`config.mk`:
```
export PLATFORM = asap7
export DESIGN_NAME = spi_read_stream_flat
export DESIGN_NICKNAME = d
export VERILOG_FILES = /design/src/rtl/spi_read_stream_if.sv /design/src/rtl/spi_read_stream.sv /design/src/flat_wrapper.sv
export SDC_FILE = /design/constraint.sdc
export NUM_CORES = 1
export LEC_CHECK = 0
export BUFFER_PORTS_ARGS = -buffer_cell BUFx3_ASAP7_75t_R
export CORE_MARGIN = 1.2
export CORE_UTILIZATION = 50
export CORNER = WC
export DETAILED_ROUTE_END_ITERATION = 7
export GPL_ROUTABILITY_DRIVEN = 0
export PLACE_DENSITY = 0.7
export SLEW_MARGIN = 15
export SYNTH_ARGS = -nofsm -noshare
export SYNTH_HDL_FRONTEND = slang
export SYNTH_SLANG_ARGS = --single-unit
export TNS_END_PERCENT = 10
```
`constraint.sdc`:
```
# times in ps, capacitances in fF
create_clock -name clk -period 530 [get_ports clk]
set_input_delay 26.5 -clock clk [delete_from_list [all_inputs] [get_ports clk]]
set_output_delay 26.5 -clock clk [all_outputs]
set_load 2 [all_outputs]
```
`src/rtl/spi_read_stream_if.sv`:
```
// SPI pin bundle plus the read-word valid/ready stream of spi_read_stream.
interface spi_read_stream_if #(
  parameter int DATA_WIDTH = 8
);
  logic                  serial_in;
  logic                  serial_out;
  logic                  spi_clk_en;
  logic                  cs_n;
  logic [DATA_WIDTH-1:0] data_out;
  logic                  data_valid;
  logic                  data_ready;

  modport master (
    input  serial_in, data_ready,
    output serial_out, spi_clk_en, cs_n, data_out, data_valid
  );

  modport slave (
    output serial_in, data_ready,
    input  serial_out, spi_clk_en, cs_n, data_out, data_valid
  );
endinterface

```
`src/rtl/spi_read_stream.sv`:
```
// SPI read master: shifts out a register address, then streams N words out on
// valid/ready, pausing the SPI clock whenever the output slot is still occupied.
module spi_read_stream #(
  parameter int ADDR_WIDTH  = 8,
  parameter int DATA_WIDTH  = 8,
  parameter int COUNT_WIDTH = 8,
  parameter bit LSB_FIRST   = 1'b0
) (
  input  logic                   clk,
  input  logic                   rstn,
  input  logic                   new_command,
  input  logic                   is_write,
  input  logic [COUNT_WIDTH-1:0] num_regs_to_read,
  input  logic [ADDR_WIDTH-1:0]  start_read_register_addr,
  input  logic                   abort,
  output logic                   busy,
  output logic                   done,
  output logic                   aborted,
  output logic [COUNT_WIDTH-1:0] words_read,
  spi_read_stream_if.master      bus
);
  localparam int MAX_W = (ADDR_WIDTH > DATA_WIDTH) ? ADDR_WIDTH : DATA_WIDTH;
  localparam int BIT_W = $clog2(MAX_W + 1);
  localparam logic [BIT_W-1:0] ADDR_LAST = BIT_W'(ADDR_WIDTH - 1);
  localparam logic [BIT_W-1:0] DATA_LAST = BIT_W'(DATA_WIDTH - 1);

  typedef enum logic [2:0] {IDLE, ADDR, READ, STALL, DONE} state_t;
  state_t state, state_nxt;

  logic                   cmd_prev;
  logic [BIT_W-1:0]       bit_cnt;
  logic [ADDR_WIDTH-1:0]  addr_sr;
  logic [DATA_WIDTH-1:0]  data_sr;
  logic [COUNT_WIDTH-1:0] num_lat;
  logic                   abort_flag;

  logic                   start;
  logic                   slot_free;
  logic                   word_done;
  logic                   last_word;
  logic                   take_abort;
  logic                   load_word;
  logic [DATA_WIDTH-1:0]  word_in;

  function automatic logic [DATA_WIDTH-1:0] shift_in(input logic [DATA_WIDTH-1:0] sr,
                                                     input logic b);
    if (LSB_FIRST) return {b, sr[DATA_WIDTH-1:1]};
    else           return {sr[DATA_WIDTH-2:0], b};
  endfunction

  function automatic logic [ADDR_WIDTH-1:0] shift_out(input logic [ADDR_WIDTH-1:0] sr);
    if (LSB_FIRST) return sr >> 1;
    else           return sr << 1;
  endfunction

  assign start      = new_command && !cmd_prev && !is_write;
  assign slot_free  = !bus.data_valid || bus.data_ready;
  assign word_done  = (state == READ) && (bit_cnt == DATA_LAST);
  assign last_word  = (words_read + COUNT_WIDTH'(1)) == num_lat;
  // Abort outranks a word completing in the same cycle, so that word is dropped.
  assign take_abort = abort && (state inside {ADDR, READ, STALL});
  assign load_word  = !take_abort && slot_free && (word_done || state == STALL);
  assign word_in    = shift_in(data_sr, bus.serial_in);

  always_ff @(posedge clk or negedge rstn) begin
    if (!rstn) state <= IDLE;
    else       state <= state_nxt;
  end

  always_comb begin
    state_nxt = state;
    case (state)
      IDLE:  if (start) state_nxt = (num_regs_to_read == '0) ? DONE : ADDR;
      ADDR:  if (take_abort) state_nxt = DONE;
             else if (bit_cnt == ADDR_LAST) state_nxt = READ;
      READ:  if (take_abort) state_nxt = DONE;
             else if (word_done) state_nxt = slot_free ? (last_word ? DONE : READ) : STALL;
      STALL: if (take_abort) state_nxt = DONE;
             else if (slot_free) state_nxt = last_word ? DONE : READ;
      DONE:  state_nxt = IDLE;
      default: state_nxt = IDLE;
    endcase
  end

  always_comb begin
    bus.serial_out = 1'b0;
    bus.spi_clk_en = 1'b0;
    bus.cs_n       = 1'b1;
    busy           = (state != IDLE);
    done           = 1'b0;
    aborted        = 1'b0;
    case (state)
      ADDR: begin
        bus.serial_out = LSB_FIRST ? addr_sr[0] : addr_sr[ADDR_WIDTH-1];
        bus.spi_clk_en = 1'b1;
        bus.cs_n       = 1'b0;
      end
      READ: begin
        bus.spi_clk_en = 1'b1;
        bus.cs_n       = 1'b0;
      end
      STALL: bus.cs_n = 1'b0;
      DONE: begin
        done    = 1'b1;
        aborted = abort_flag;
      end
      default: ;
    endcase
  end

  always_ff @(posedge clk or negedge rstn) begin
    if (!rstn) begin
      cmd_prev       <= 1'b0;
      bit_cnt        <= '0;
      addr_sr        <= '0;
      data_sr        <= '0;
      num_lat        <= '0;
      abort_flag     <= 1'b0;
      bus.data_out   <= '0;
      bus.data_valid <= 1'b0;
      words_read     <= '0;
    end else begin
      cmd_prev <= new_command;

      // A load in the same cycle as a handshake keeps data_valid high.
      if (load_word) begin
        bus.data_out   <= (state == STALL) ? data_sr : word_in;
        bus.data_valid <= 1'b1;
        words_read     <= words_read + COUNT_WIDTH'(1);
      end else if (bus.data_ready) begin
        bus.data_valid <= 1'b0;
      end

      case (state)
        IDLE: if (start) begin
          num_lat    <= num_regs_to_read;
          addr_sr    <= start_read_register_addr;
          words_read <= '0;
          abort_flag <= 1'b0;
          bit_cnt    <= '0;
        end
        ADDR: begin
          addr_sr <= shift_out(addr_sr);
          bit_cnt <= (bit_cnt == ADDR_LAST) ? '0 : bit_cnt + BIT_W'(1);
        end
        // STALL keeps data_sr frozen, so no bit is lost while the clock is gated.
        READ: if (!take_abort) begin
          data_sr <= word_in;
          bit_cnt <= word_done ? '0 : bit_cnt + BIT_W'(1);
        end
        default: ;
      endcase

      if (take_abort) abort_flag <= 1'b1;
    end
  end
endmodule

```
`src/flat_wrapper.sv`:
```
// flat-port wrapper written by rule: the top's interface ports become plain ports
module spi_read_stream_flat 
#(
  parameter int ADDR_WIDTH  = 8,
  parameter int DATA_WIDTH  = 8,
  parameter int COUNT_WIDTH = 8,
  parameter bit LSB_FIRST   = 1'b0
)
  (clk, rstn, new_command, is_write, num_regs_to_read, start_read_register_addr, abort, busy, done, aborted, words_read, bus_serial_in, bus_data_ready, bus_serial_out, bus_spi_clk_en, bus_cs_n, bus_data_out, bus_data_valid);
  spi_read_stream_if #(.DATA_WIDTH(DATA_WIDTH)) bus_i ();
  input  logic clk;
  input  logic rstn;
  input  logic new_command;
  input  logic is_write;
  input  logic [COUNT_WIDTH-1:0] num_regs_to_read;
  input  logic [ADDR_WIDTH-1:0] start_read_register_addr;
  input  logic abort;
  output logic busy;
  output logic done;
  output logic aborted;
  output logic [COUNT_WIDTH-1:0] words_read;
  input wire logic [$bits(bus_i.serial_in)-1:0] bus_serial_in;
  input wire logic [$bits(bus_i.data_ready)-1:0] bus_data_ready;
  output wire logic [$bits(bus_i.serial_out)-1:0] bus_serial_out;
  output wire logic [$bits(bus_i.spi_clk_en)-1:0] bus_spi_clk_en;
  output wire logic [$bits(bus_i.cs_n)-1:0] bus_cs_n;
  output wire logic [$bits(bus_i.data_out)-1:0] bus_data_out;
  output wire logic [$bits(bus_i.data_valid)-1:0] bus_data_valid;
  assign bus_i.serial_in = bus_serial_in;
  assign bus_i.data_ready = bus_data_ready;
  assign bus_serial_out = bus_i.serial_out;
  assign bus_spi_clk_en = bus_i.spi_clk_en;
  assign bus_cs_n = bus_i.cs_n;
  assign bus_data_out = bus_i.data_out;
  assign bus_data_valid = bus_i.data_valid;
  spi_read_stream #(.ADDR_WIDTH(ADDR_WIDTH), .DATA_WIDTH(DATA_WIDTH), .COUNT_WIDTH(COUNT_WIDTH), .LSB_FIRST(LSB_FIRST)) u_core (.clk(clk), .rstn(rstn), .new_command(new_command), .is_write(is_write), .num_regs_to_read(num_regs_to_read), .start_read_register_addr(start_read_register_addr), .abort(abort), .busy(busy), .done(done), .aborted(aborted), .words_read(words_read), .bus(bus_i));
endmodule
```
`asap7_excerpts/config.mk`:
```
# Some lines of asap7/config.mk
# A value set with ?= is a default, which the design's own settings replace.
export DONT_USE_CELLS          = *x1p*_ASAP7* *xp*_ASAP7*
export DONT_USE_CELLS          += SDF* ICG*
export IO_PLACER_H             ?= M4
export IO_PLACER_V             ?= M5
export MIN_ROUTING_LAYER       ?= M2
export MIN_CLK_ROUTING_LAYER   ?= M4
export MAX_ROUTING_LAYER       ?= M7
```
`asap7_excerpts/tech.lef`:
```
# Some lines of asap7/lef/asap7_tech_1x_201209.lef
LAYER M2
  TYPE ROUTING ;
  DIRECTION HORIZONTAL ;
  WIDTH 0.018 ;
  PITCH 0.045 0.036 ;
END M2
LAYER M3
  TYPE ROUTING ;
  DIRECTION VERTICAL ;
  PITCH 0.036 ;
  WIDTH 0.018 ;
END M3
LAYER M4
  TYPE ROUTING ;
  DIRECTION HORIZONTAL ;
  PITCH 0.048 ;
  WIDTH 0.024 ;
END M4
LAYER M5
  TYPE ROUTING ;
  DIRECTION VERTICAL ;
  PITCH 0.048 ;
  WIDTH 0.024 ;
END M5
LAYER M6
  TYPE ROUTING ;
  DIRECTION HORIZONTAL ;
  PITCH 0.064 ;
  WIDTH 0.032 ;
END M6
LAYER M7
  TYPE ROUTING ;
  DIRECTION VERTICAL ;
  PITCH 0.064 ;
  WIDTH 0.032 ;
  TYPE ROUTING ;
  DIRECTION VERTICAL ;
END M7
# Some lines of asap7/lef/asap7sc7p5t_28_R_1x_220121a.lef
SITE asap7sc7p5t
  CLASS CORE ;
  SIZE 0.054 BY 0.270 ;
END asap7sc7p5t
```
`asap7_excerpts/setRC.tcl`:
```
# Some lines of asap7/setRC.tcl
# kohm/um and fF/um, for estimates until the routed wires are extracted.
set_layer_rc -layer M2 -resistance 4.62311E-02 -capacitance 1.84542E-01
set_layer_rc -layer M3 -resistance 3.63251E-02 -capacitance 1.53955E-01
set_layer_rc -layer M4 -resistance 2.03083E-02 -capacitance 1.89434E-01
set_layer_rc -layer M5 -resistance 1.93005E-02 -capacitance 1.71593E-01
set_layer_rc -layer M6 -resistance 1.18619E-02 -capacitance 1.76146E-01
set_layer_rc -layer M7 -resistance 1.25311E-02 -capacitance 1.47030E-01
set_wire_rc -signal -resistance 3.23151E-02 -capacitance 1.73323E-01
set_wire_rc -clock -resistance 5.13971E-02 -capacitance 1.44549E-01
```
`asap7_excerpts/cells.lib`:
```
/* An excerpt, not the whole library; the values are those that the flow read. Cells: for some kinds
   of gate, the type with the most total area after synthesis of run 1. It also covers part of the
   worst setup path after layout of run 1. Delay tables are given for some arcs of that path, cut to
   the rows and columns near its slews and loads. The other tables are samples, cut to their first
   index points. All files have the units and conditions of the first. Other cells, attributes and
   tables are omitted. */
/* asap7/lib/NLDM/asap7sc7p5t_AO_RVT_SS_nldm_211120.lib.gz */
library (asap7sc7p5t_AO_RVT_SS_nldm_211120) {
  delay_model : table_lookup;
  capacitive_load_unit (1,ff);
  leakage_power_unit : "1pW";
  time_unit : "1ps";
  voltage_unit : "1V";
  input_threshold_pct_fall : 50;
  input_threshold_pct_rise : 50;
  nom_temperature : 100;
  nom_voltage : 0.63;
  output_threshold_pct_fall : 50;
  output_threshold_pct_rise : 50;
  slew_lower_threshold_pct_fall : 10;
  slew_lower_threshold_pct_rise : 10;
  slew_upper_threshold_pct_fall : 90;
  slew_upper_threshold_pct_rise : 90;
  operating_conditions (PVT_0P63V_100C) {
    process : 1;
    temperature : 100;
    voltage : 0.63;
  }
  power_lut_template (power_template_7x7_x1) {
    variable_1 : input_transition_time;
    variable_2 : total_output_net_capacitance;
  }
  cell (AO21x1_ASAP7_75t_R) {
    area : 0.08748;
    leakage_power () {
      value : 1595.57;
    }
    pin (Y) {
      direction : output;
      function : "(A1 * A2) + (B)";
      internal_power () {
        related_pin : "B";
        when : "(!A1 * !A2)";
        rise_power (power_template_7x7_x1) {
          index_1 ("5, 10, 20");
          index_2 ("0.72, 1.44");
          values ( \
            "0.0825674, 0.085276", \
            "0.0801757, 0.0829891", \
            "0.0757783, 0.0782676" \
          );
        }
      }
    }
    pin (A1) {
      direction : input;
      capacitance : 0.514506;
    }
    pin (A2) {
      direction : input;
      capacitance : 0.528252;
    }
    pin (B) {
      direction : input;
      capacitance : 0.529141;
    }
  }
}
/* asap7/lib/NLDM/asap7sc7p5t_INVBUF_RVT_SS_nldm_220122.lib.gz */
library (asap7sc7p5t_INVBUF_RVT_SS_nldm_211120) {
  lu_table_template (delay_template_7x7_x1) {
    variable_1 : input_net_transition;
    variable_2 : total_output_net_capacitance;
  }
  cell (BUFx2_ASAP7_75t_R) {
    area : 0.0729;
    pin (Y) {
      direction : output;
      function : "A";
      timing () {
        related_pin : "A";
        timing_sense : positive_unate;
        timing_type : combinational;
        cell_rise (delay_template_7x7_x1) {
          index_1 ("40, 80");
          index_2 ("5.76, 11.52");
          values ( \
            "51.6744, 70.2806", \
            "62.1418, 80.8792" \
          );
        }
      }
    }
    pin (A) {
      direction : input;
      capacitance : 0.5065;
    }
  }
  cell (BUFx3_ASAP7_75t_R) {
    area : 0.08748;
    pin (Y) {
      direction : output;
      function : "A";
      timing () {
        related_pin : "A";
        timing_sense : positive_unate;
        timing_type : combinational;
        cell_rise (delay_template_7x7_x1) {
          index_1 ("5, 10, 20, 40");
          index_2 ("1.44, 2.88, 5.76");
          values ( \
            "21.6123, 25.3873, 32.0785", \
            "23.3848, 27.1437, 33.8478", \
            "27.1431, 30.8771, 37.5719", \
            "33.8486, 37.6256, 44.2903" \
          );
        }
      }
    }
    pin (A) {
      direction : input;
      capacitance : 0.587707;
    }
  }
  cell (INVx1_ASAP7_75t_R) {
    area : 0.04374;
    pin (Y) {
      direction : output;
      function : "!A";
      timing () {
        related_pin : "A";
        timing_sense : negative_unate;
        timing_type : combinational;
        cell_rise (delay_template_7x7_x1) {
          index_1 ("80, 160");
          index_2 ("2.88, 5.76, 11.52");
          values ( \
            "49.924, 70.5385, 107.323", \
            "67.3146, 96.2208, 137.845" \
          );
        }
      }
    }
    pin (A) {
      direction : input;
      capacitance : 0.578766;
    }
  }
}
/* asap7/lib/NLDM/asap7sc7p5t_SEQ_RVT_SS_nldm_220123.lib */
library (asap7sc7p5t_SEQ_RVT_SS_nldm_220123) {
  lu_table_template (delay_template_7x7) {
    variable_1 : input_net_transition;
    variable_2 : total_output_net_capacitance;
  }
  power_lut_template (passive_power_template_7x1) {
    variable_1 : input_transition_time;
  }
  cell (DFFASRHQNx1_ASAP7_75t_R) {
    area : 0.37908;
    leakage_power () {
      value : 4004.39;
    }
    pin (QN) {
      direction : output;
      function : "IQN";
      timing () {
        related_pin : "CLK";
        timing_sense : non_unate;
        timing_type : rising_edge;
        cell_fall (delay_template_7x7) {
          index_1 ("40, 80");
          index_2 ("2.88, 5.76, 11.52, 23.04");
          values ( \
            "116.347, 136.878, 169.595, 227.733", \
            "127.4, 147.952, 180.674, 238.76" \
          );
        }
      }
    }
    pin (CLK) {
      direction : input;
      capacitance : 0.433982;
      internal_power () {
        when : "(!D * !RESETN * !SETN * !QN)";
        rise_power (passive_power_template_7x1) {
          index_1 ("5, 10, 20");
          values ( \
            "0.212268, 0.210696, 0.208206" \
          );
        }
      }
    }
    pin (D) {
      direction : input;
      capacitance : 0.527811;
    }
    pin (RESETN) {
      direction : input;
      capacitance : 0.704025;
    }
    pin (SETN) {
      direction : input;
      capacitance : 1.02641;
    }
    ff (IQN,IQNN) {
      clear : "!SETN";
      clocked_on : "CLK";
      next_state : "!D";
      preset : "!RESETN";
    }
  }
}
/* asap7/lib/NLDM/asap7sc7p5t_SIMPLE_RVT_SS_nldm_211120.lib.gz */
library (asap7sc7p5t_SIMPLE_RVT_SS_nldm_211120) {
  lu_table_template (delay_template_7x7_x1) {
    variable_1 : input_net_transition;
    variable_2 : total_output_net_capacitance;
  }
  cell (AND2x2_ASAP7_75t_R) {
    area : 0.08748;
    leakage_power () {
      value : 2258.46;
    }
    pin (Y) {
      direction : output;
      function : "(A * B)";
      timing () {
        related_pin : "B";
        timing_sense : positive_unate;
        timing_type : combinational;
        cell_rise (delay_template_7x7_x1) {
          index_1 ("20, 40, 80");
          index_2 ("1.44, 2.88");
          values ( \
            "32.8624, 38.5289", \
            "39.1545, 44.7979", \
            "48.3686, 54.1786" \
          );
        }
      }
    }
    pin (A) {
      direction : input;
      capacitance : 0.447496;
    }
    pin (B) {
      direction : input;
      capacitance : 0.490388;
    }
  }
}
```
# Yosys cells after proc, flatten, opt, wreduce, memory -nomap -nowiden
# Cells that the tools add are included.
# word_totals
regBits	50
romBits	0
out_inout_bits	23
wordCells	85
latchBits	0
ram_bits	0
input_bits	23
memories	0
# classes
mul	0
shift	0
n_lt_le_gt_ge	0
bitwise_logic	1
n_eq_ne	11
div_mod_pow	0
add_sub_neg	2
n_reduce_logical	29
muxes	32
# ops
op	count
8-bit 2-to-1 mux	5
3-bit 2-to-1 mux	10
4-bit 2-to-1 mux	4
8-bit one-hot mux with 2 select lines	1
3-bit one-hot mux with 4 select lines	1
4-bit one-hot mux with 3 select lines	1
1-bit 2-to-1 mux	10
3-bit nonzero test	3
8-bit by 1-bit adder with 8-bit output (second input constant)	1
8-bit equality test	1
8-bit logical NOT	1
2-bit AND reduction	4
2-bit nonzero test	4
3-bit by 2-bit equality test with 1-bit output (second input constant)	2
1-bit logical AND	6
3-bit by 1-bit != test with 1-bit output (second input constant)	2
4-bit by 1-bit adder with 4-bit output (second input constant)	1
4-bit by 3-bit equality test with 1-bit output (second input constant)	1
1-bit logical NOT	4
4-bit AND reduction	1
3-bit by 1-bit equality test with 1-bit output (second input constant)	1
3-bit equality test (second input constant)	1
3-bit logical NOT	1
3-bit by 2-bit != test with 1-bit output (second input constant)	1
other kinds (7)	8

# Longest topological paths before layout
# Gate-level depths: netlist of run 1.
# logic_depth
depth_word	9
depth_mapped	8
depth_no_buf	7

# Worst setup path after synthesis of run 1
# Ideal clock, no wire load.
# synth_path
path_kind	register -> register
start	reg u_core.bit_cnt[0]
end	reg, netlist name u_core.bus.data_out[0]
setup_ps	34.2
t_arrival_ps	423.3
stages_incl_launch_ff	8
n_path_buf	2
t_required_ps	495.8
synth_period_minus_slack_ps	457.5
slack_ps	72.5
cell_sequence	DFFASRHQNx1 -> OR2x2 -> OR3x1 -> AO21x1 -> BUFx2 -> BUFx2 -> NAND2x1 -> OA21x2
# synth_via
elab_chain_len	4
# synth_rtl
item	line	text
start, declared	spi_read_stream.sv:31	logic [BIT_W-1:0] bit_cnt;
start signal, assigned	spi_read_stream.sv:144	bit_cnt <= (bit_cnt == ADDR_LAST) ? '0 : bit_cnt + BIT_W'(1);
start signal, assigned	spi_read_stream.sv:149	bit_cnt <= word_done ? '0 : bit_cnt + BIT_W'(1);
4-bit by 3-bit equality test with 1-bit output	spi_read_stream.sv:58	assign word_done = (state == READ) && (bit_cnt == DATA_LAST);
1-bit logical AND	spi_read_stream.sv:58	
1-bit logical OR	spi_read_stream.sv:62	assign load_word = !take_abort && slot_free && (word_done || state == STALL);
1-bit logical AND	spi_read_stream.sv:62	
# No other way between the ends.
# A chain may end at the register's enable or synchronous reset.

# Final worst setup path of run 1
# layout_path
start	reg u_core.state[0]
end	out bus_serial_out
# layout_via
elab_chain_len	2
# layout_rtl
item	line	text
start, declared	spi_read_stream.sv:28	state_t state, state_nxt;
start signal, assigned	spi_read_stream.sv:67	else state <= state_nxt;
3-bit by 1-bit equality test with 1-bit output	spi_read_stream.sv:92	case (state)
1-bit 2-to-1 mux	spi_read_stream.sv:92	
end, declared	flat_wrapper.sv:24	output wire logic [$bits(bus_i.serial_out)-1:0] bus_serial_out;
# No other way between the ends.

# Cells and area after synthesis of run 1, for the excerpt's cell types
# synth_cell_usage
cell	count	total_area_um2
DFFASRHQNx1	50	18.954
AO21x1	22	1.925
AND2x2	21	1.837
INVx1	36	1.575
BUFx2	15	1.094
other types (26)	138	15.367
all cells	282	40.751

# Slew, load and delay along the final worst setup path of run 1
# With extracted wires. A load is pins plus wire; the timer also models wire resistance, so a delay can differ from the table's value at that load.
# layout_launch
path_kind	register -> output
launch_clock_arrival_ps	85.1
# layout_arcs
cell	arc	edges	input_wire_delay_ps	in_slew_ps	load_cap_fF	arc_delay_ps
DFFASRHQNx1	CLK to QN	rise to fall	0.0	71.5	6.52	149.4
INVx1	A to Y	fall to rise	0.8	96.9	2.89	53.6
AND3x1	C to Y	rise to rise	0.1	65.2	2.57	59.1
BUFx2	A to Y	rise to rise	0.3	47.8	6.30	55.0
AND2x2	B to Y	rise to rise	0.9	52.3	0.63	38.8
BUFx3	A to Y	rise to rise	0.0	14.0	2.13	26.6
# layout_capture
t_arrival_ps	469.9
t_required_ps	503.5
slack_ps	33.6

==> results of run 1 <==
==> where the power goes <==
| group | internal, W | switching [W] | total, W |
|---|---|---|---|
| registers | 0.000134 | 0.0000347 | 0.000169 |
| clock network | 0.0000101 | 0.0000295 | 0.0000396 |
| logic | 0.000123 | 0.000105 | 0.000229 |
| total | 0.000268 | 0.000170 | 0.000438 |
==> tightest hold or removal path, cell delays in order <==
cell,delay (ps)
BUFx2,23
BUFx3,24
BUFx2,26
OA21x2,34
==> cell usage in the layout (no fill, tap or decap), types with 2 or more instances in the layout <==
cell	count
OR2x2	2
AOI211x1	8
AND4x1	2
NAND2x1	11
INVx2	2
AO221x1	7
TIEHIx1	50
OR5x1	2
DFFASRHQNx1	50
BUFx2	60
OR4x2	2
AND2x2	21
OR4x1	4
INVx1	36
INVx4	2
AOI21x1	7
OAI21x1	9
XNOR2x2	11
OR3x1	13
NOR2x1	20
BUFx3	45
AO21x1	22
AND3x1	15
OA21x2	9
AO22x1	2
OA211x2	2
XOR2x2	3
==> layer usage <==
| metal | up-vias | global-route usage, % |
|---|---|---|
| M7 | - | 0 |
| M6 | 0 | 0 |
| M5 | 0 | 2.22 |
| M4 | 27 | 2.18 |
| M3 | 138 | 13.9 |
| M2 | 1643 | 16.8 |
| M1 | 1168 | - |
==> cells by family (layout without fill, tap and decap cells) <==
logic type	count (synthesis)	in the layout	synth area share, %
XOR/XNOR	15	15	5.94
AO/OA/AOI/OAI	67	67	19.1
other	1	50	0.107
flip-flops	50	50	46.5
buffers and inverters	54	147	7.19
AND/OR/NAND/NOR	95	95	21.2
==> worst paths after layout <==
kind / startpoint / endpoint / slack (ps)
worst max-delay path: u_core.state[0] / bus_serial_out / 34
worst min-delay path: start_read_register_addr[0] / u_core.addr_sr[0] / 5
worst min register to register: u_core.data_sr[7] / u_core.data_sr[7] / 86
min in group asynchronous: rstn / u_core.bit_cnt[1] / 23
max in group asynchronous: rstn / u_core.num_lat[1] / 459
worst max register to register: u_core.bit_cnt[0] / u_core.words_read[0] / 49
==> layout make-up <==
type / count / share of cell area [%]
repair buffers: 101 / 15.5
inverters: 38 / 3.24
well taps: 64 / 3.57
flip-flops and latches: 50 / 36.3
clock buffers: 5 / 0.698
tie cells: 50 / 4.19
clock inverters: 3 / 0.474
multi-input cells: 177 / 36.0
==> through the flow <==
stage / instance area (µm²) / std cells / util, % / hold WS, ps
after detailed placement: 47.9 / 430 / 61.8 / 33.0
after CTS: 51.8 / 482 / 66.9 / 0.142
after global routing: 52.3 / 488 / 67.5 / 0.114
after global placement: 47.9 / 430 / 61.8 / 32.6
after floorplan: 42.9 / 331 / - / -1.75
final: 52.3 / 488 / 67.5 / 5.41
==> flip-flops by register name, indices dropped and copies added (netlist names), 3 cells and up <==
signal and cells:
u_core.bus.data_out 8, u_core.addr_sr 8, u_core.bit_cnt 4, u_core.words_read 8
u_core.num_lat 8, u_core.data_sr 8, u_core.state 3
==> synthesized netlist by cell type (all sizes together) <==
library cell | count | area (µm²)
INV | 38 | 1.69
OA21 | 9 | 0.919
AO21 | 22 | 1.92
AO22 | 2 | 0.262
XNOR2 | 12 | 1.94
OA211 | 2 | 0.233
AND2 | 21 | 1.84
AOI21 | 7 | 0.816
AO33 | 1 | 0.146
DFFASRHQN | 50 | 19.0
AO221 | 7 | 1.02
OAI21 | 9 | 1.05
AND4 | 2 | 0.204
OR5 | 2 | 0.233
NOR3 | 1 | 0.160
OR3 | 13 | 1.14
BUF | 16 | 1.24
XOR2 | 3 | 0.481
OR2 | 3 | 0.292
NAND2 | 11 | 0.962
OR4 | 6 | 0.642
AOI211 | 8 | 1.40
NOR2 | 20 | 1.75
TIEHI | 1 | 0.0437
AND3 | 16 | 1.41
==> impl_metrics.toml, run 1 <==
[sta]
finalSetupViolations = 0
finalHoldViolations = 0
worst_pin_slew_ps = 153
slew_headroom_pct = 52.3
slew_viol_final = 0
finalCritPeriodShare_pct = 93.7
clock.fmax_ghz = 2.01
period_minus_slack_ps = 496
skew_ps = 11.8
fin_tns_setup_ps = 0
rsz0062_at_grt = "no"
fin_ws_ps = 33.6

[yosys]
ys_seq_area_share_pct = 46.5
ys_warn_count = 1
synth_seq_cells = 50
syn_avg_cell_area_um2 = 0.145
syn_area_um2 = 40.8
yosys.cell_types.count = 31
synth_cells = 282

[cts]
numCtsBuffers = 5
cts_buffer_depth = 2
root_buffer = "BUFx2"
clkTransAtPathRegs_ps = 79
h-tree-depth = 2
cts.sinks = 50
ctsHoldBuffers = 44
postCtsSetupBuffers = 0
insertion_delay_ps = 89
cts_tree = "done"

[pwr]
peakVddDrop_mv = 2.19
p_per_area_mw_per_mm2 = 8380
power.leakage_nw = 515
total_power_w = 0.000438

[routing]
routed-wl-m4_um = 62
via_count = 2976
remaining_drc_errors = 0
dr.pass1.iters = 3
postRouteAntennaNets = 0
wl_um = 757
viasPerCell = 6.10
wl_m2_um = 303
wl_m3_um = 362
drt_iter0_markers = 69
wire_per_inst_um = 1.55
highest-signal-layer = "M5"

[critical_path]
path_buf_inv = 3
crit_cells = 5
critical_path.max_stage_delay_ps = 149
crit_path_end_kind = "primary output"
cp_data_arrival_time_ps = 470
crit_path_cell_trace = "INVx1 > AND3x1 > BUFx2 > AND2x2 > BUFx3"
reg2regPathDepth = 6
crit_required_ps = 503
cp_top_family = "flip-flops"
slowest_stage = "DFFASRHQNx1"
path_max_fanout = 9
worstSetupPathType = "reg -> out"
startpoint_type = "flip-flop"

[grt]
overflow = 0
grt_pass1_wl_um = 1280
grt_start_max_net_pins = 51
track_usage_pct = 7.16
grt_pass1_vias = 2828

[outcome]
status = "finished clean"

[final_layout]
regArea_um2 = 19.0
drive_above_1_share_pct = 38.7
area_delta_synth_final_pct = 28.2
fillers = 433
n_antenna_cell = 0
multi_input_area_um2 = 18.8
final_nets = 446

[die]
die_w_um = 11.4
io_pins = 46
core_um2 = 77.4
die_h_um = 11.4
rows = 32
die_area_um2 = 131
floorplan.initialDensity_pct = 52.6

[worst_hold_path]
holdPathStages = 4
hold_path.class = "in -> reg"

[place]
io_buffers = 45
place_ws_ps = 55.6
dpl.hpwl_um = 537

[run]
cap_violations = 0
No activity file was read; power rests on OpenSTA's default activity.
==> run 2: changes to the inputs <==
--- a/config.mk
+++ b/config.mk
@@ -6,7 +6,7 @@
 export NUM_CORES = 1
 export LEC_CHECK = 0
 export BUFFER_PORTS_ARGS = -buffer_cell BUFx3_ASAP7_75t_R
-export CORE_MARGIN = 1.2
+export CORE_MARGIN = 1.5
 export CORE_UTILIZATION = 50
 export CORNER = WC
 export DETAILED_ROUTE_END_ITERATION = 7
==> impl_metrics.toml, run 2 (same netlist as run 1, synthesis figures left out) <==
[sta]
clock.fmax_ghz = 2.00
period_minus_slack_ps = 499
fin_ws_ps = 30.9
fin_hold_ws_ps = 6.13
rsz0062_at_grt = "no"
finalCritPeriodShare_pct = 94.2
skew_ps = 10.9
finalSetupViolations = 0
finalHoldViolations = 0
slew_headroom_pct = 52.1
slew_viol_final = 0
worst_pin_slew_ps = 153
fin_tns_setup_ps = 0

[routing]
routed-wl-m4_um = 74
wl_um = 752
remaining_drc_errors = 0
postRouteAntennaNets = 0
wl_m3_um = 354
dr.pass1.iters = 4
wl_m2_um = 285
drt_iter0_markers = 76
viasPerCell = 6.06
via_count = 2913
highest-signal-layer = "M5"
wire_per_inst_um = 1.56

[die]
core_um2 = 77.4
die_w_um = 12.0
rows = 32
die_area_um2 = 145
die_h_um = 12.0
io_pins = 46
floorplan.initialDensity_pct = 52.6

[cts]
insertion_delay_ps = 86
clkTransAtPathRegs_ps = 70
h-tree-depth = 2
numCtsBuffers = 5
ctsHoldBuffers = 42
root_buffer = "BUFx2"
postCtsSetupBuffers = 0
cts_buffer_depth = 2
cts_tree = "done"
cts.sinks = 50

[critical_path]
cp_data_arrival_time_ps = 473
path_buf_inv = 3
path_max_fanout = 9
crit_path_cell_trace = "INVx1 > AND3x1 > BUFx2 > AND2x2 > BUFx3"
critical_path.max_stage_delay_ps = 150
worstSetupPathType = "reg -> out"
slowest_stage = "DFFASRHQNx1"
crit_required_ps = 503
crit_path_end_kind = "primary output"
reg2regPathDepth = 6
cp_top_family = "flip-flops"
startpoint_type = "flip-flop"
crit_cells = 5

[final_layout]
final_cell_area_um2 = 51.8
final_common_cell = "BUFx2"
final_nets = 439
drive_above_1_share_pct = 37.6
area_delta_synth_final_pct = 27.2
final_cell_mix = "BUFx2, DFFASRHQNx1, TIEHIx1"
n_antenna_cell = 0

[pwr]
switching_power_w = 0.000167
peakVddDrop_mv = 2.25
p_per_area_mw_per_mm2 = 8460
seqPwrFrac_pct = 38.6
pwr-share-comb_pct = 52.0
clkPwrFrac_pct = 9.4
total_power_w = 0.000438
p_int_w = 0.000271
power.leakage_nw = 509
swShare_pct = 38.1

[place]
dpl_cell_area_um2 = 47.8
dpl.hpwl_um = 545
place_ws_ps = 60.8
io_buffers = 45

[run]
cap_violations = 0

[grt]
grt_pass1_vias = 2740
grt_start_max_net_pins = 51
track_usage_pct = 6.46
overflow = 0
grt_pass1_wl_um = 1270

[outcome]
status = "finished clean"

[worst_hold_path]
hold_path.class = "in -> reg"
holdPathStages = 4
run 2: changes by cell type in the layout (fill, tap and decap cells not counted):
| cell | previous run | this run |
|---|---|---|
| BUFx2 | 60 | 53 |
| BUFx8 | 1 | 2 |
| INVx4 | 2 | 0 |
| INVx3 | 1 | 2 |
run 2: cell type report:
cell class / count / area, µm²
clock buffers: 6 / 0.539
clock inverters: 2 / 0.146
fillers: 446 / 25.6
inverters: 38 / 1.69
multi-input cells: 177 / 18.8
flip-flops and latches: 50 / 19.0
well taps: 64 / 1.87
tie cells: 50 / 2.19
repair buffers: 94 / 7.61
run 2: through the flow:
| stage | utilization [%] | instances |
|---|---|---|
| after floorplan | - | 331 |
| after global placement | 61.7 | 429 |
| after detailed placement | 61.7 | 429 |
| after CTS | 66.7 | 479 |
| after global routing | 66.9 | 481 |
| final | 66.9 | 481 |
run 2: power by group through the flow:
stage	Sequential [W]	Combinational, W	Clock [W]
after floorplan	0.000163	0.000188	0
after global placement	0.000171	0.000222	0
after detailed placement	0.000172	0.000224	0
after CTS	0.000169	0.000229	0.0000419
after global routing	0.000172	0.000240	0.0000446
final	0.000169	0.000228	0.0000412
run 2: worst paths after layout:
path | end | startpoint | slack (ps)
worst max register to register | u_core.words_read[7] | u_core.bit_cnt[0] | 42
worst min register to register | u_core.data_sr[7] | u_core.data_sr[7] | 84
min in group asynchronous | u_core.bit_cnt[2] | rstn | 22
worst min-delay path | u_core.num_lat[1] | num_regs_to_read[1] | 6
worst max-delay path | bus_serial_out | u_core.state[0] | 31
max in group asynchronous | u_core.words_read[6] | rstn | 454
run 2: worst min-delay path: stages:
cell	delay (ps)
BUFx2	24
BUFx3	27
AND3x1	23
AO21x1	27
run 2: routing by layer:
| layer | global-route usage (%) | vias to the layer above |
|---|---|---|
| M7 | 0 | - |
| M6 | 0 | 0 |
| M5 | 2.64 | 0 |
| M4 | 2.14 | 28 |
| M3 | 12.3 | 149 |
| M2 | 14.7 | 1582 |
| M1 | - | 1154 |
